==> config.mk <==
export PLATFORM = ihp-sg13g2
export DESIGN_NAME = btb_controller_flat
export DESIGN_NICKNAME = d
export VERILOG_FILES = /design/src/rtl/btb_controller_pkg.sv /design/src/rtl/btb_controller_if.sv /design/src/rtl/btb_controller_meta_array.sv /design/src/rtl/btb_controller.sv /design/src/flat_wrapper.sv
export SDC_FILE = /design/constraint.sdc
export NUM_CORES = 1
export LEC_CHECK = 0
export ABC_AREA = 1
export BUFFER_PORTS_ARGS = -buffer_cell sg13g2_buf_2
export CAP_MARGIN = 20
export CORE_UTILIZATION = 65
export CTS_BUF_LIST = sg13g2_buf_2 sg13g2_buf_4 sg13g2_buf_8
export DETAILED_ROUTE_END_ITERATION = 10
export GPL_TIMING_DRIVEN = 0
export HOLD_SLACK_MARGIN = 0.03
export PLACE_DENSITY = 0.95
export SYNTH_ARGS = -nofsm -noshare
export SYNTH_HDL_FRONTEND = slang
export SYNTH_SLANG_ARGS = --single-unit
==> constraint.sdc <==
create_clock -name clk -period 2.73 [get_ports clk]
set_input_delay 0.1365 -clock clk [delete_from_list [all_inputs] [get_ports clk]]
set_output_delay 0.1365 -clock clk [all_outputs]
set_load 0.005 [all_outputs]
==> src/rtl/btb_controller_pkg.sv <==
// Shared types for the LC-3b fetch-stage branch target buffer.
// Holds the word/index types, the per-entry metadata record and the counter update rule.
package btb_controller_pkg;

    typedef logic [15:0] lc3b_word;
    typedef logic [2:0]  lc3b_c_index;
    typedef logic [11:0] lc3b_btb_tag;
    typedef logic [1:0]  lc3b_btb_ctr;

    localparam int          BTB_ENTRIES   = 8;
    localparam lc3b_btb_ctr BTB_CTR_INIT  = 2'b10;
    localparam lc3b_btb_ctr BTB_CTR_CLEAR = 2'b01;

    typedef struct packed {
        logic        valid;
        lc3b_btb_tag tag;
        lc3b_btb_ctr ctr;
    } btb_meta_t;

    typedef enum logic {
        ST_SWEEP,
        ST_IDLE
    } btb_state_e;

    // Two-bit saturating counter: 00 and 11 are sticky at their ends.
    function automatic lc3b_btb_ctr ctr_next(input lc3b_btb_ctr ctr, input logic taken);
        lc3b_btb_ctr result;
        result = ctr;
        if (taken) begin
            if (ctr != 2'b11) result = ctr + 2'd1;
        end else begin
            if (ctr != 2'b00) result = ctr - 2'd1;
        end
        return result;
    endfunction

endpackage

==> src/rtl/btb_controller_if.sv <==
// Fetch-side bundle for the BTB controller: lookup, resolution update, flush and target-store port.
// master is the controller; slave is the fetch stage that owns the btb_array.
interface btb_controller_if;
    import btb_controller_pkg::*;

    lc3b_word    fetch_pc;
    logic        btb_hit;
    logic        pred_taken;
    lc3b_word    pred_target;

    logic        upd_valid;
    lc3b_word    upd_pc;
    logic        upd_taken;
    lc3b_word    upd_target;

    logic        flush;
    logic        busy;

    lc3b_c_index arr_rindex;
    lc3b_c_index arr_windex;
    logic        arr_write;
    lc3b_word    arr_datain;
    lc3b_word    arr_dataout;

    modport master (
        input  fetch_pc, upd_valid, upd_pc, upd_taken, upd_target, flush, arr_dataout,
        output btb_hit, pred_taken, pred_target, busy,
               arr_rindex, arr_windex, arr_write, arr_datain
    );

    modport slave (
        output fetch_pc, upd_valid, upd_pc, upd_taken, upd_target, flush, arr_dataout,
        input  btb_hit, pred_taken, pred_target, busy,
               arr_rindex, arr_windex, arr_write, arr_datain
    );

endinterface

==> src/rtl/btb_controller_meta_array.sv <==
// Per-entry {valid, tag, counter} store: two combinational read ports (lookup, update),
// one synchronous write port and a synchronous clear port used by the invalidate sweep.
module btb_meta_array
    import btb_controller_pkg::*;
(
    input  logic        clk,
    input  lc3b_c_index lidx,
    output btb_meta_t   lentry,
    input  lc3b_c_index uidx,
    output btb_meta_t   uentry,
    input  logic        we,
    input  lc3b_c_index widx,
    input  btb_meta_t   wentry,
    input  logic        clr,
    input  lc3b_c_index cidx
);

    btb_meta_t mem [BTB_ENTRIES];

    // NOTE: the storage has no reset; the controller's post-reset sweep clears every
    // entry and masks all lookups until it finishes, so a reset here would only cost flops.
    always_ff @(posedge clk) begin
        if (clr) begin
            mem[cidx] <= '{valid: 1'b0, tag: '0, ctr: BTB_CTR_CLEAR};
        end else if (we) begin
            mem[widx] <= wentry;
        end
    end

    assign lentry = mem[lidx];
    assign uentry = mem[uidx];

endmodule

==> src/rtl/btb_controller.sv <==
// LC-3b BTB controller: combinational lookup, one-stage registered update, and an 8-cycle
// invalidate sweep after reset or flush. The target store itself lives outside this block.
module btb_controller
    import btb_controller_pkg::*;
(
    input  logic             clk,
    input  logic             reset,
    btb_controller_if.master bus
);

    btb_state_e  state, state_next;
    lc3b_c_index cnt, cnt_next;
    logic        busy;

    logic        u_valid;
    logic        u_taken;
    lc3b_c_index u_idx;
    lc3b_btb_tag u_tag;
    lc3b_word    u_target;
    logic        u_hit;

    lc3b_c_index fetch_idx;
    lc3b_btb_tag fetch_tag;
    btb_meta_t   l_entry, u_entry;

    logic        meta_we;
    lc3b_c_index meta_widx;
    btb_meta_t   meta_wentry;
    logic        meta_clr;
    lc3b_c_index meta_cidx;

    logic        arr_write;
    lc3b_c_index arr_windex;
    lc3b_word    arr_datain;

    logic        lookup_hit;
    logic        unused_pc_lsb;

    assign fetch_idx     = bus.fetch_pc[3:1];
    assign fetch_tag     = bus.fetch_pc[15:4];
    assign unused_pc_lsb = bus.fetch_pc[0] ^ bus.upd_pc[0];

    btb_meta_array u_meta (
        .clk    (clk),
        .lidx   (fetch_idx),
        .lentry (l_entry),
        .uidx   (u_idx),
        .uentry (u_entry),
        .we     (meta_we),
        .widx   (meta_widx),
        .wentry (meta_wentry),
        .clr    (meta_clr),
        .cidx   (meta_cidx)
    );

    // NOTE: sequential state uses non-blocking assignments so every flop samples
    // pre-edge values regardless of process ordering.
    always_ff @(posedge clk) begin
        if (reset) begin
            state <= ST_SWEEP;
            cnt   <= '0;
        end else begin
            state <= state_next;
            cnt   <= cnt_next;
        end
    end

    // NOTE: every always_comb output gets a default first, so no path leaves it unassigned.
    always_comb begin
        state_next = state;
        cnt_next   = cnt;
        unique case (state)
            ST_SWEEP: begin
                if (bus.flush) begin
                    cnt_next = '0;
                end else if (cnt == lc3b_c_index'(BTB_ENTRIES - 1)) begin
                    state_next = ST_IDLE;
                    cnt_next   = '0;
                end else begin
                    cnt_next = cnt + 3'd1;
                end
            end
            ST_IDLE: begin
                if (bus.flush) begin
                    state_next = ST_SWEEP;
                    cnt_next   = '0;
                end
            end
            default: begin
                state_next = ST_SWEEP;
                cnt_next   = '0;
            end
        endcase
    end

    // Update register U: flush and the sweep both discard whatever is pending or arriving.
    always_ff @(posedge clk) begin
        if (reset || busy || bus.flush) begin
            u_valid <= 1'b0;
        end else begin
            u_valid <= bus.upd_valid;
        end
        u_taken  <= bus.upd_taken;
        u_idx    <= bus.upd_pc[3:1];
        u_tag    <= bus.upd_pc[15:4];
        u_target <= bus.upd_target;
    end

    assign u_hit = u_entry.valid && (u_entry.tag == u_tag);

    always_comb begin
        busy        = 1'b0;
        arr_write   = 1'b0;
        arr_windex  = u_idx;
        arr_datain  = u_target;
        meta_we     = 1'b0;
        meta_widx   = u_idx;
        meta_wentry = '{valid: 1'b1, tag: u_tag, ctr: BTB_CTR_INIT};
        meta_clr    = 1'b0;
        meta_cidx   = cnt;
        unique case (state)
            ST_SWEEP: begin
                busy       = 1'b1;
                arr_write  = 1'b1;
                arr_windex = cnt;
                arr_datain = '0;
                meta_clr   = 1'b1;
            end
            ST_IDLE: begin
                if (u_valid && !bus.flush) begin
                    if (u_hit) begin
                        meta_we     = 1'b1;
                        meta_wentry = '{valid: 1'b1, tag: u_tag,
                                        ctr: ctr_next(u_entry.ctr, u_taken)};
                        arr_write   = u_taken;
                    end else if (u_taken) begin
                        // Miss and taken: allocate over whatever alias occupied the slot.
                        meta_we   = 1'b1;
                        arr_write = 1'b1;
                    end
                end
            end
            default: begin
                busy = 1'b1;
            end
        endcase
    end

    assign lookup_hit      = !busy && l_entry.valid && (l_entry.tag == fetch_tag);
    assign bus.btb_hit     = lookup_hit;
    assign bus.pred_taken  = lookup_hit && l_entry.ctr[1];
    assign bus.pred_target = (lookup_hit && l_entry.ctr[1]) ? bus.arr_dataout : '0;
    assign bus.busy        = busy;
    assign bus.arr_rindex  = fetch_idx;
    assign bus.arr_windex  = arr_windex;
    assign bus.arr_write   = arr_write;
    assign bus.arr_datain  = arr_datain;

endmodule

==> src/flat_wrapper.sv <==
// flat-port wrapper written by rule: the top's interface ports become plain ports
module btb_controller_flat import btb_controller_pkg::*;
  (clk, reset, bus_fetch_pc, bus_upd_valid, bus_upd_pc, bus_upd_taken, bus_upd_target, bus_flush, bus_arr_dataout, bus_btb_hit, bus_pred_taken, bus_pred_target, bus_busy, bus_arr_rindex, bus_arr_windex, bus_arr_write, bus_arr_datain);
  btb_controller_if bus_i ();
  input  logic clk;
  input  logic reset;
  input wire logic [$bits(bus_i.fetch_pc)-1:0] bus_fetch_pc;
  input wire logic [$bits(bus_i.upd_valid)-1:0] bus_upd_valid;
  input wire logic [$bits(bus_i.upd_pc)-1:0] bus_upd_pc;
  input wire logic [$bits(bus_i.upd_taken)-1:0] bus_upd_taken;
  input wire logic [$bits(bus_i.upd_target)-1:0] bus_upd_target;
  input wire logic [$bits(bus_i.flush)-1:0] bus_flush;
  input wire logic [$bits(bus_i.arr_dataout)-1:0] bus_arr_dataout;
  output wire logic [$bits(bus_i.btb_hit)-1:0] bus_btb_hit;
  output wire logic [$bits(bus_i.pred_taken)-1:0] bus_pred_taken;
  output wire logic [$bits(bus_i.pred_target)-1:0] bus_pred_target;
  output wire logic [$bits(bus_i.busy)-1:0] bus_busy;
  output wire logic [$bits(bus_i.arr_rindex)-1:0] bus_arr_rindex;
  output wire logic [$bits(bus_i.arr_windex)-1:0] bus_arr_windex;
  output wire logic [$bits(bus_i.arr_write)-1:0] bus_arr_write;
  output wire logic [$bits(bus_i.arr_datain)-1:0] bus_arr_datain;
  assign bus_i.fetch_pc = bus_fetch_pc;
  assign bus_i.upd_valid = bus_upd_valid;
  assign bus_i.upd_pc = bus_upd_pc;
  assign bus_i.upd_taken = bus_upd_taken;
  assign bus_i.upd_target = bus_upd_target;
  assign bus_i.flush = bus_flush;
  assign bus_i.arr_dataout = bus_arr_dataout;
  assign bus_btb_hit = bus_i.btb_hit;
  assign bus_pred_taken = bus_i.pred_taken;
  assign bus_pred_target = bus_i.pred_target;
  assign bus_busy = bus_i.busy;
  assign bus_arr_rindex = bus_i.arr_rindex;
  assign bus_arr_windex = bus_i.arr_windex;
  assign bus_arr_write = bus_i.arr_write;
  assign bus_arr_datain = bus_i.arr_datain;
  btb_controller u_core (.clk(clk), .reset(reset), .bus(bus_i));
endmodule
==> results of run 1 <==
## metal layers
layer   GRT usage (%)  routed length, um
Metal2           43.8              24300
Metal3           27.5              23700
Metal4           8.67              16600
Metal5           1.04               3390
## per-stage QoR
stage | hold slack (ns) | util (%) | instance area [um2] | TNS [ns] | total power, W
finish | 0.123 | 88.6 | 22700 | -28.10 | 0.00585
global route | 0.0935 | 88.6 | 22700 | -26.89 | 0.00594
CTS | 0.0660 | 85.5 | 21900 | 0 | 0.00564
detailed placement | 0.227 | 77.0 | 19700 | -97.94 | 0.00359
global placement | 0.227 | 74.6 | 19100 | 0 | 0.00354
floorplan | 0.169 | - | 18100 | 0 | 0.00342
## sequential cells by signal (all words and copies together) (netlist names)
name               flops
u_core.u_tag          12
u_core.u_valid         1
u_core.state           1
u_core.u_meta.mem    120
u_core.cnt             3
u_core.meta_widx       3
u_core.u_taken         1
u_core.u_target       16
## worst min path at each step
stage | start | to | slack, ns
after floorplan | bus_upd_pc[1] | u_core.meta_widx[0] | 0.17
after global placement | bus_upd_taken | u_core.u_taken | 0.23
after detailed placement | bus_upd_target[9] | u_core.u_target[9] | 0.23
after CTS | reset | u_core.u_valid | 0.07
after global routing | reset | u_core.u_valid | 0.09
final | reset | u_core.u_valid | 0.12
## layout make-up
cell class | count | area (um2)
inverters | 123 | 684
fillers | 672 | 2910
flip-flops and latches | 157 | 7690
clock buffers | 49 | 1160
multi-input cells | 908 | 7690
plain buffers | 89 | 1180
clock inverters | 3 | 16.3
repair buffers | 257 | 3130
tie cells | 157 | 1140
## cells by family after synthesis
| family | count (synthesis) | synth area share, % |
|---|---|---|
| xor+xnor | 4 | 0.341 |
| simple gates | 730 | 34.7 |
| compound gates | 171 | 9.31 |
| mux | 3 | 0.320 |
| flops | 157 | 45.2 |
| other cells | 1 | 0.0427 |
| buf+inv | 212 | 10.0 |
## placed cells by master (no fill, tap or decap)
cell and n:
sg13g2_a21oi_1 81, sg13g2_a21oi_2 1, sg13g2_a221oi_1 3, sg13g2_a22oi_1 9
sg13g2_and3_1 1, sg13g2_buf_1 69, sg13g2_buf_16 8, sg13g2_buf_2 162
sg13g2_buf_4 33, sg13g2_buf_8 90, sg13g2_dfrbpq_1 157, sg13g2_dlygate4sd3_1 33
sg13g2_inv_1 124, sg13g2_inv_2 1, sg13g2_inv_8 1, sg13g2_mux2_1 3
sg13g2_nand2_1 386, sg13g2_nand2_2 31, sg13g2_nand2b_1 26, sg13g2_nand3_1 209
sg13g2_nand3b_1 1, sg13g2_nand4_1 1, sg13g2_nor2_1 26, sg13g2_nor2_2 18
sg13g2_nor2b_1 20, sg13g2_nor2b_2 3, sg13g2_nor3_1 7, sg13g2_o21ai_1 77
sg13g2_or2_1 1, sg13g2_tiehi 157, sg13g2_xnor2_1 2, sg13g2_xor2_1 2
## power groups by stage
stage | Clock, W | Combinational (W) | Sequential (W)
after detailed placement | 0 | 0.000410 | 0.00318
after global placement | 0 | 0.000365 | 0.00317
after floorplan | 0 | 0.000245 | 0.00317
final | 0.00212 | 0.000581 | 0.00316
after global routing | 0.00219 | 0.000590 | 0.00316
after CTS | 0.00203 | 0.000463 | 0.00315
## timing repair
action                                  CTS  global route
endpoints found under the hold margin    33             0
setup buffers                            15            20
hold buffers                             33             0
gates resized for setup                  74           107
pin swaps                                16            19
endpoints found under the setup margin  128           128
## critical path: stages (launching register included)
cell and delay (ns):
sg13g2_dfrbpq_1 0.20, sg13g2_inv_1 0.10, sg13g2_buf_1 0.20, sg13g2_buf_1 0.32, sg13g2_nand3_1 0.26, sg13g2_nand3_1 0.14, sg13g2_nand2_1 0.07, sg13g2_nor2_1 0.07
sg13g2_nand2_1 0.16, sg13g2_nor2b_2 0.08, sg13g2_nand2_2 0.10, sg13g2_nand2_2 0.08, sg13g2_nand2_2 0.09, sg13g2_buf_8 0.11, sg13g2_buf_16 0.08, sg13g2_nand2_2 0.03
sg13g2_nand2_2 0.07, sg13g2_nor2_2 0.16, sg13g2_buf_2 0.16, sg13g2_buf_4 0.16, sg13g2_nand3_1 0.14, sg13g2_nand2_1 0.10
==> out/summary.md, run 1 <==
Following the worst setup path forward leads to its endpoint at u_core.u_meta.mem[7][0]. During tapcell insertion the tool placed 0 well taps. Each instance of the synthesized netlist takes up on average 13.3 um2.

The via count of the first global-routing pass came out at 10900. Power density over the cells: 258 nW/um2. The floorplan step defined a core boundary enclosing 25600 um2.

The setup clock skew after layout came out at 0.00947 ns. In this run the worst hold path is classified as primary input to register. The share of the clock period used by the worst path after layout came out at 111%. CTS saw 157 sinks.

Ranked by total cell area, the synthesized netlist is headed by sg13g2_dfrbpq_1 (45%), sg13g2_nand2_1 (17%), sg13g2_nand3_1 (11%). The achievable clock frequency was 329 MHz. The analysis attributes to net switching a power of 0.00118 W.

For this run the aggregate overflow at the end of global routing stands at 0. The pre-antenna-repair detailed-routing pass consisted of 9 iterations. The largest total area in the synthesized netlist belongs to sg13g2_dfrbpq_1.

The height of the die is 197 um. TritonCTS built the clock tree. Setup slack on the worst reg-to-reg path comes out at -0.31 ns.

The tools report the number of H-tree branching levels as 5. The run gives 53.9% as the sequential share of power. The DRC violation count after routing is 0. The synthesis warning total came out at 1. The worst register-to-register path ends at u_core.u_meta.mem[7][0]. 111 I/O pins were placed.

The congestion estimate from routability-driven global placement came to 0.575. The x dimension of the die works out to 197 um. 0 antenna diodes ended up in the layout. The tools report the max-fanout violation count as 1. The detailed placer's ending HPWL is 39500 um, and the total of buffers placed on input and output ports is 107. In the routed layout, each cell is associated on average with a via count of 7.35. Across the run, the number of max-cap violations was 0.

Setup violations remaining at the end of the flow were counted as 128. STA puts the critical path data arrival time at 3.22 ns. In this run the tightest slew margin relative to its limit is 81.1%. The number of DRC markers in iteration 0 was 2344. Counting instances, the worst hold path has a depth of 3.

In this run, CTS created clock tree buffers numbering 49. Counting every instance in the synthesized netlist gives 1278. The cell at the root of the clock tree was sg13g2_buf_8. The floorplan has 42 rows.

In the post-synthesis netlist, the cell with the most instances is sg13g2_nand2_1. From synthesis to final layout, the design area changed by 33.4%. The detailed router placed 12800 vias in this run. The clock slew seen by the registers of the worst setup and hold paths came out at 0.03 ns. The share of synthesized area in the top cell type comes to 45.2%. The worst reg-to-reg path cell count is 21. The checks that failed: fanout limit, setup timing. The largest voltage drop on the vdd net is 0.0105 V, and the number of pins exceeding their max-slew limit in the final report is 0. The worst setup margin is -0.309 ns. Data on the critical path is required at its endpoint by 2.91 ns.

Initial cell density of the core: 66.4%. The first global-routing pass estimated 83300 um of wire. The type of origin of the critical path was a register. The flow ran to the end, but the final reports show violations. The internal power of the cells came out at 0.00468 W. The total global-route track usage is 19.6%, and the overall die area is 38700 um2. In this run the critical register-to-register path is launched from u_core.meta_widx[1].

The flip-flop and latch count after synthesis was 157; the total placed cells including tap cells was 1624. Worst setup path startpoint: u_core.meta_widx[1]. Once detail routing completed, the nets flagged for antenna violations numbered 0. The commonest cells after synthesis are sg13g2_nand2_1 (401), sg13g2_nand3_1 (209), sg13g2_dfrbpq_1 (157).

In this run the static leakage power is 415 nW. Before CTS, the worst setup slack after placement is -0.920 ns. After the last flow step, the layout net total stands at 1811. The switching fraction of total power is 20.1%. Of the total power, combinational logic draws 9.9%. The worst setup path is captured at a register. Total standard cell area after synthesis: 17000 um2.

The smallest clock period supported by the final layout is computed as 3.04 ns. Synthesis instantiated 30 different standard cells from the library. For the pin with the worst max-slew slack, the measured transition is 0.475 ns.

Setup repair after global routing could not meet its margin everywhere. The critical setup path kind was register to register. The count of cells in the finished layout, fillers not included, comes to 1743.

Among all flip-flop cells after synthesis, the most frequent one is sg13g2_dfrbpq_1. Of all nets on the critical path, the largest fanout is 8. Number of antenna violations at the first check in global routing: 0. The ratio of cells with drive above 1 in the final layout works out to 20.0%. After detailed routing, the total wire length is 68000 um. For the share of the yosys chip area belonging to registers, the log shows 45.2%. The clock network accounts for 36.2% of the total power. The logs give 17 for the pin count of the biggest net entering global routing and 0.32 ns for the clock latency on the worst-skew pair. The final number of hold-violating endpoints was 0; the per-cell routed wire length was 39.0 um.

The longest clock path from root to sink contains 3 buffers.
Note: power is estimated with default switching activity, not from simulation.
==> run 2, diff against run 1 <==
- BUFFER_PORTS_ARGS: -buffer_cell sg13g2_buf_2 -> default
- DONT_BUFFER_PORTS: default -> 1
- PLACE_DENSITY: 0.95 -> 0.92
==> run 2 against run 1 <==
Net effect: the run still ends with fanout limit, setup timing unresolved; hold slack improved by 0.095 ns; register-to-register slack improved by 0.25 ns; final cell count down 6.4%; combinational power fell by 15%; die area did not move; fmax rose by 9.0%; routed wire length is 18% lower; largest cell class unchanged; largest power group unchanged; highest routed layer unchanged.
==> out/summary.md, run 2 (same netlist as run 1, synthesis figures left out) <==
The worst reg-to-reg path cell count was 25 (was 21); the clock latency on the worst-skew pair was 0.32 ns (about the same). For the number of vias after detailed routing, the log shows 11100 (was 12800). Via count of the first global-routing pass: 10100 (was 10900).

The run gives 55700 um (was 68000 um) as the wire length reported by the detailed router. The run gives 0 (unchanged) as the final number of hold-violating endpoints. Commonest non-fill, non-tap cells in the layout: sg13g2_nand2_1 (395), sg13g2_nand3_1 (209), sg13g2_dfrbpq_1 (157), sg13g2_tiehi (157), sg13g2_inv_1 (124) (was sg13g2_nand2_1 (386), sg13g2_nand3_1 (209), sg13g2_buf_2 (162)). The flip-flop count of the largest register after layout is 120 (unchanged). The tools report the antenna diode count as 0 (unchanged).

For the initial cell density of the core, the log shows 66.4% (unchanged). The run gives 0.00106 W (was 0.00118 W) as the total net switching power. The signed area change from the synthesized netlist to the final layout was 25.3% (was 33.4%); the DRC violation count after routing was 0 (unchanged).

The tools report the max-fanout violation count as 1 (unchanged). The tools report the required time of the critical path as 2.90 ns (was 2.91 ns). The count of TritonRoute iterations in the first routing pass was 6 (was 9). The tools report the startpoint of the worst register-to-register path as u_core.meta_widx[2] (was u_core.meta_widx[1]).

The sort of element at the end of the critical path is a register (unchanged). The tools report the total global-route track usage as 18.3% (was 19.6%). TritonCTS built the clock tree. The minimum clock period after layout came out at 2.79 ns (was 3.04 ns). The worst setup margin is -0.0574 ns (was -0.309 ns), and the register-to-register path setup slack is -0.06 ns (was -0.31 ns).

The critical register-to-register path endpoint was u_core.u_meta.mem[1][1] (was u_core.u_meta.mem[7][0]). The run gives 0.0115 V (was 0.0105 V) as the largest voltage drop on the vdd net. The run gives 36.0% (was 36.2%) as the clock network fraction of total power. The number of H-tree branching levels was 5 (unchanged); the critical path data arrival time was 2.96 ns (was 3.22 ns).

The clock slew seen by the registers of the worst setup and hold paths is 0.03 ns (about the same), and the final RePlAce weighted congestion is 0.561 (was 0.575). The transition time of the tightest slew-check pin was 0.385 ns (was 0.475 ns). The critical path's slowest cell is sg13g2_buf_1 (unchanged). The overall die area was 38700 um2 (unchanged); the final net count was 1700 (was 1811).

The cell at the root of the clock tree was sg13g2_buf_8 (unchanged). The clock sink count was 157 (unchanged). The tools report the timing endpoint of the critical path as u_core.u_meta.mem[1][1] (was u_core.u_meta.mem[7][0]). The residual antenna-violating net count after detailed routing came out at 0 (unchanged).

The TritonCTS buffer count came out at 49 (unchanged). Registers with the most flip-flops: u_core.u_meta.mem x120, u_core.u_target x16, u_core.u_tag x12 (unchanged). For the Metal2 layer wirelength in the final routing, the log shows 21000 um (was 24300 um).

The run gives 0 (unchanged) as the number of antenna violations at the first check in global routing. For the leakage power total, the log shows 452 nW (was 415 nW). The most common library cell in the layout ignoring fill and taps was sg13g2_nand2_1 (unchanged). The buffers plus inverters on the worst setup path is 8 (was 7), and the remaining global-route overflow is 0 (unchanged). The detailed placer's ending HPWL is 38400 um (was 39500 um), and the number of pins exceeding their max-slew limit in the final report is 0 (unchanged). The sequential share of power was 55.3% (was 53.9%); the ratio of cells with drive above 1 in the final layout was 12.9% (was 20.0%).

The logs give 0.0135 ns (was 0.00947 ns) for the setup clock skew after layout and 17 (unchanged) for the pin count of the biggest net entering global routing. The total number of placement rows came out at 42 (unchanged). The power density over the cells came out at 267 nW/um2 (was 258 nW/um2). The maximum net fanout on the critical path was 8 (unchanged). The critical path's largest stage delay was 0.20 ns (was 0.32 ns).

The number of tap instances was 0 (unchanged); the internal power of the cells was 0.00464 W (was 0.00468 W). The total of buffers placed on input and output ports was 0 (was 107). The final worst hold slack came out at 0.218 ns (was 0.123 ns). The category of cells accounting for the largest share of critical-path delay is simple AND/OR/NAND/NOR gates (unchanged). The library cell appearing most often on the critical path is sg13g2_nand2_2 (unchanged). The count of max-cap constraint violations is 0 (unchanged), and the maximum buffer depth of the clock tree is 3 (unchanged). The run gives 359 MHz (was 329 MHz) as the achievable clock frequency. The critical path depth works out to 25 (was 21).

Path type of the worst min-delay path: primary input to register (unchanged). The setup-violating endpoint count in the final report was 2 (was 128); the fraction of power consumed by combinational cells was 8.7% (was 9.9%). The number of DRC markers in iteration 0 was 1704 (was 2344). Critical setup path kind: register to register (unchanged). The per-cell routed wire length came out at 34.1 um (was 39.0 um). The run gives 11200 um (was 16600 um) as the amount of wire on Metal4 after detailed routing.

The share of the clock period used by the worst path after layout was 102% (was 111%). The worst relative slew slack was 84.7% (was 81.1%). The run gives 25600 um2 (unchanged) as the area of the core. X dimension of the die: 197 um (unchanged). The flow ran to the end, but the final reports show violations. The cell area after placement came out at 18700 um2 (was 19700 um2). Number of vias per cell after detailed routing: 6.80 (was 7.35).

The switching fraction of total power works out to 18.6% (was 20.1%). Violated checks: fanout limit, setup timing (unchanged). The type of origin of the critical path was a register (unchanged). The worst setup path startpoint is u_core.meta_widx[2] (was u_core.meta_widx[1]). The first-pass GRT wire length was 78000 um (was 83300 um). The run gives 111 (unchanged) as the top-level I/O count. Register with the most flip-flops: u_core.u_meta.mem (unchanged).

The cell area after layout is 21300 um2 (was 22700 um2). The height of the die is 197 um (unchanged), and the Metal3 wire length is 22200 um (was 23700 um).
-- run 2: cell types whose count changed in the layout (fill, tap and decap cells not counted), moves of 2 or more --
cell | before | now
sg13g2_buf_2 | 162 | 48
sg13g2_buf_1 | 69 | 79
sg13g2_buf_8 | 90 | 80
sg13g2_nand2_1 | 386 | 395
sg13g2_nand2_2 | 31 | 22
sg13g2_buf_16 | 8 | 2
sg13g2_buf_4 | 33 | 39
sg13g2_dlygate4sd3_1 | 33 | 36
sg13g2_nor2b_1 | 20 | 22
sg13g2_nor2b_2 | 3 | 1
-- run 2: worst min path at each step --
stage,start,to,cells after the start,slack [ns]
6_report,bus_upd_pc[14],u_core.u_tag[10],1,0.22
2_1_floorplan,bus_upd_pc[1],u_core.meta_widx[0],0,0.17
5_1_grt,bus_upd_pc[14],u_core.u_tag[10],1,0.19
4_1_cts,bus_flush,u_core.state,3,0.03
3_5_place_dp,bus_upd_pc[4],u_core.u_tag[0],0,0.17
3_3_place_gp,bus_upd_target[15],u_core.u_target[15],0,0.17
-- run 2: layout make-up --
class	instances	area, um2
Clock inverter	3	16.3
Fill cell	861	4300
Multi-Input combinational cell	908	7640
Timing Repair Buffer	146	1900
Inverter	123	684
Buffer	89	1090
Tie cell	157	1140
Clock buffer	49	1160
Sequential cell	157	7690
-- run 2: worst register-to-register path, stage delays in order, from the launching register on --
cell and delay, ns:
sg13g2_dfrbpq_1 0.18, sg13g2_buf_8 0.09, sg13g2_inv_8 0.03, sg13g2_buf_4 0.12, sg13g2_buf_8 0.09, sg13g2_buf_2 0.13
sg13g2_nand2_1 0.08, sg13g2_nand3_1 0.04, sg13g2_nand3_1 0.14, sg13g2_nand3_1 0.13, sg13g2_nand2_1 0.10, sg13g2_nor2_2 0.08
sg13g2_nand2_2 0.09, sg13g2_nor2b_2 0.07, sg13g2_nand2_2 0.08, sg13g2_nand2_2 0.07, sg13g2_nand2_2 0.07, sg13g2_buf_4 0.10
sg13g2_buf_8 0.09, sg13g2_nand2_1 0.05, sg13g2_nand2_2 0.07, sg13g2_nor2_2 0.17, sg13g2_nand2_2 0.17, sg13g2_buf_1 0.20
sg13g2_nand2_1 0.10, sg13g2_nand2_1 0.10
-- run 2: timing repair --
item | 4_1_cts | 5_1_grt
setup buffers | 18 | 13
hold endpoints to repair | 37 | 1
setup endpoints to repair | 120 | 128
hold buffers | 35 | 1
cloned | 0 | 0
resized for setup | 77 | 50
pin swaps | 13 | 18
-- run 2: power groups by stage --
stage | sequential [W] | combinational (W) | clock, W
floorplan | 0.00317 | 0.000245 | 0
global placement | 0.00317 | 0.000334 | 0
detailed placement | 0.00317 | 0.000374 | 0
CTS | 0.00315 | 0.000428 | 0.00201
global route | 0.00315 | 0.000512 | 0.00214
finish | 0.00315 | 0.000494 | 0.00205
-- run 2: per-stage QoR --
stage	utilization [%]	TNS, ns	setup slack, ns	cells	power, W
global route	83.2	-1.11	-0.0977	1632	0.00581
global placement	70.8	0	0.382	1434	0.00351
CTS	81.7	0	0.000660	1620	0.00559
floorplan	-	0	0.906	1434	0.00342
finish	83.2	-0.0621	-0.0574	1632	0.00570
detailed placement	73.2	-102.97	-0.999	1516	0.00355
-- run 2: layer usage --
metal / GRT usage, % / vias to the layer above / part of all wire (%)
Metal1: - / 4776 / -
Metal2: 40.8 / 4776 / 38
Metal3: 27.7 / 1377 / 40
Metal4: 6.33 / 163 / 20
Metal5: 0.460 / - / 2.3
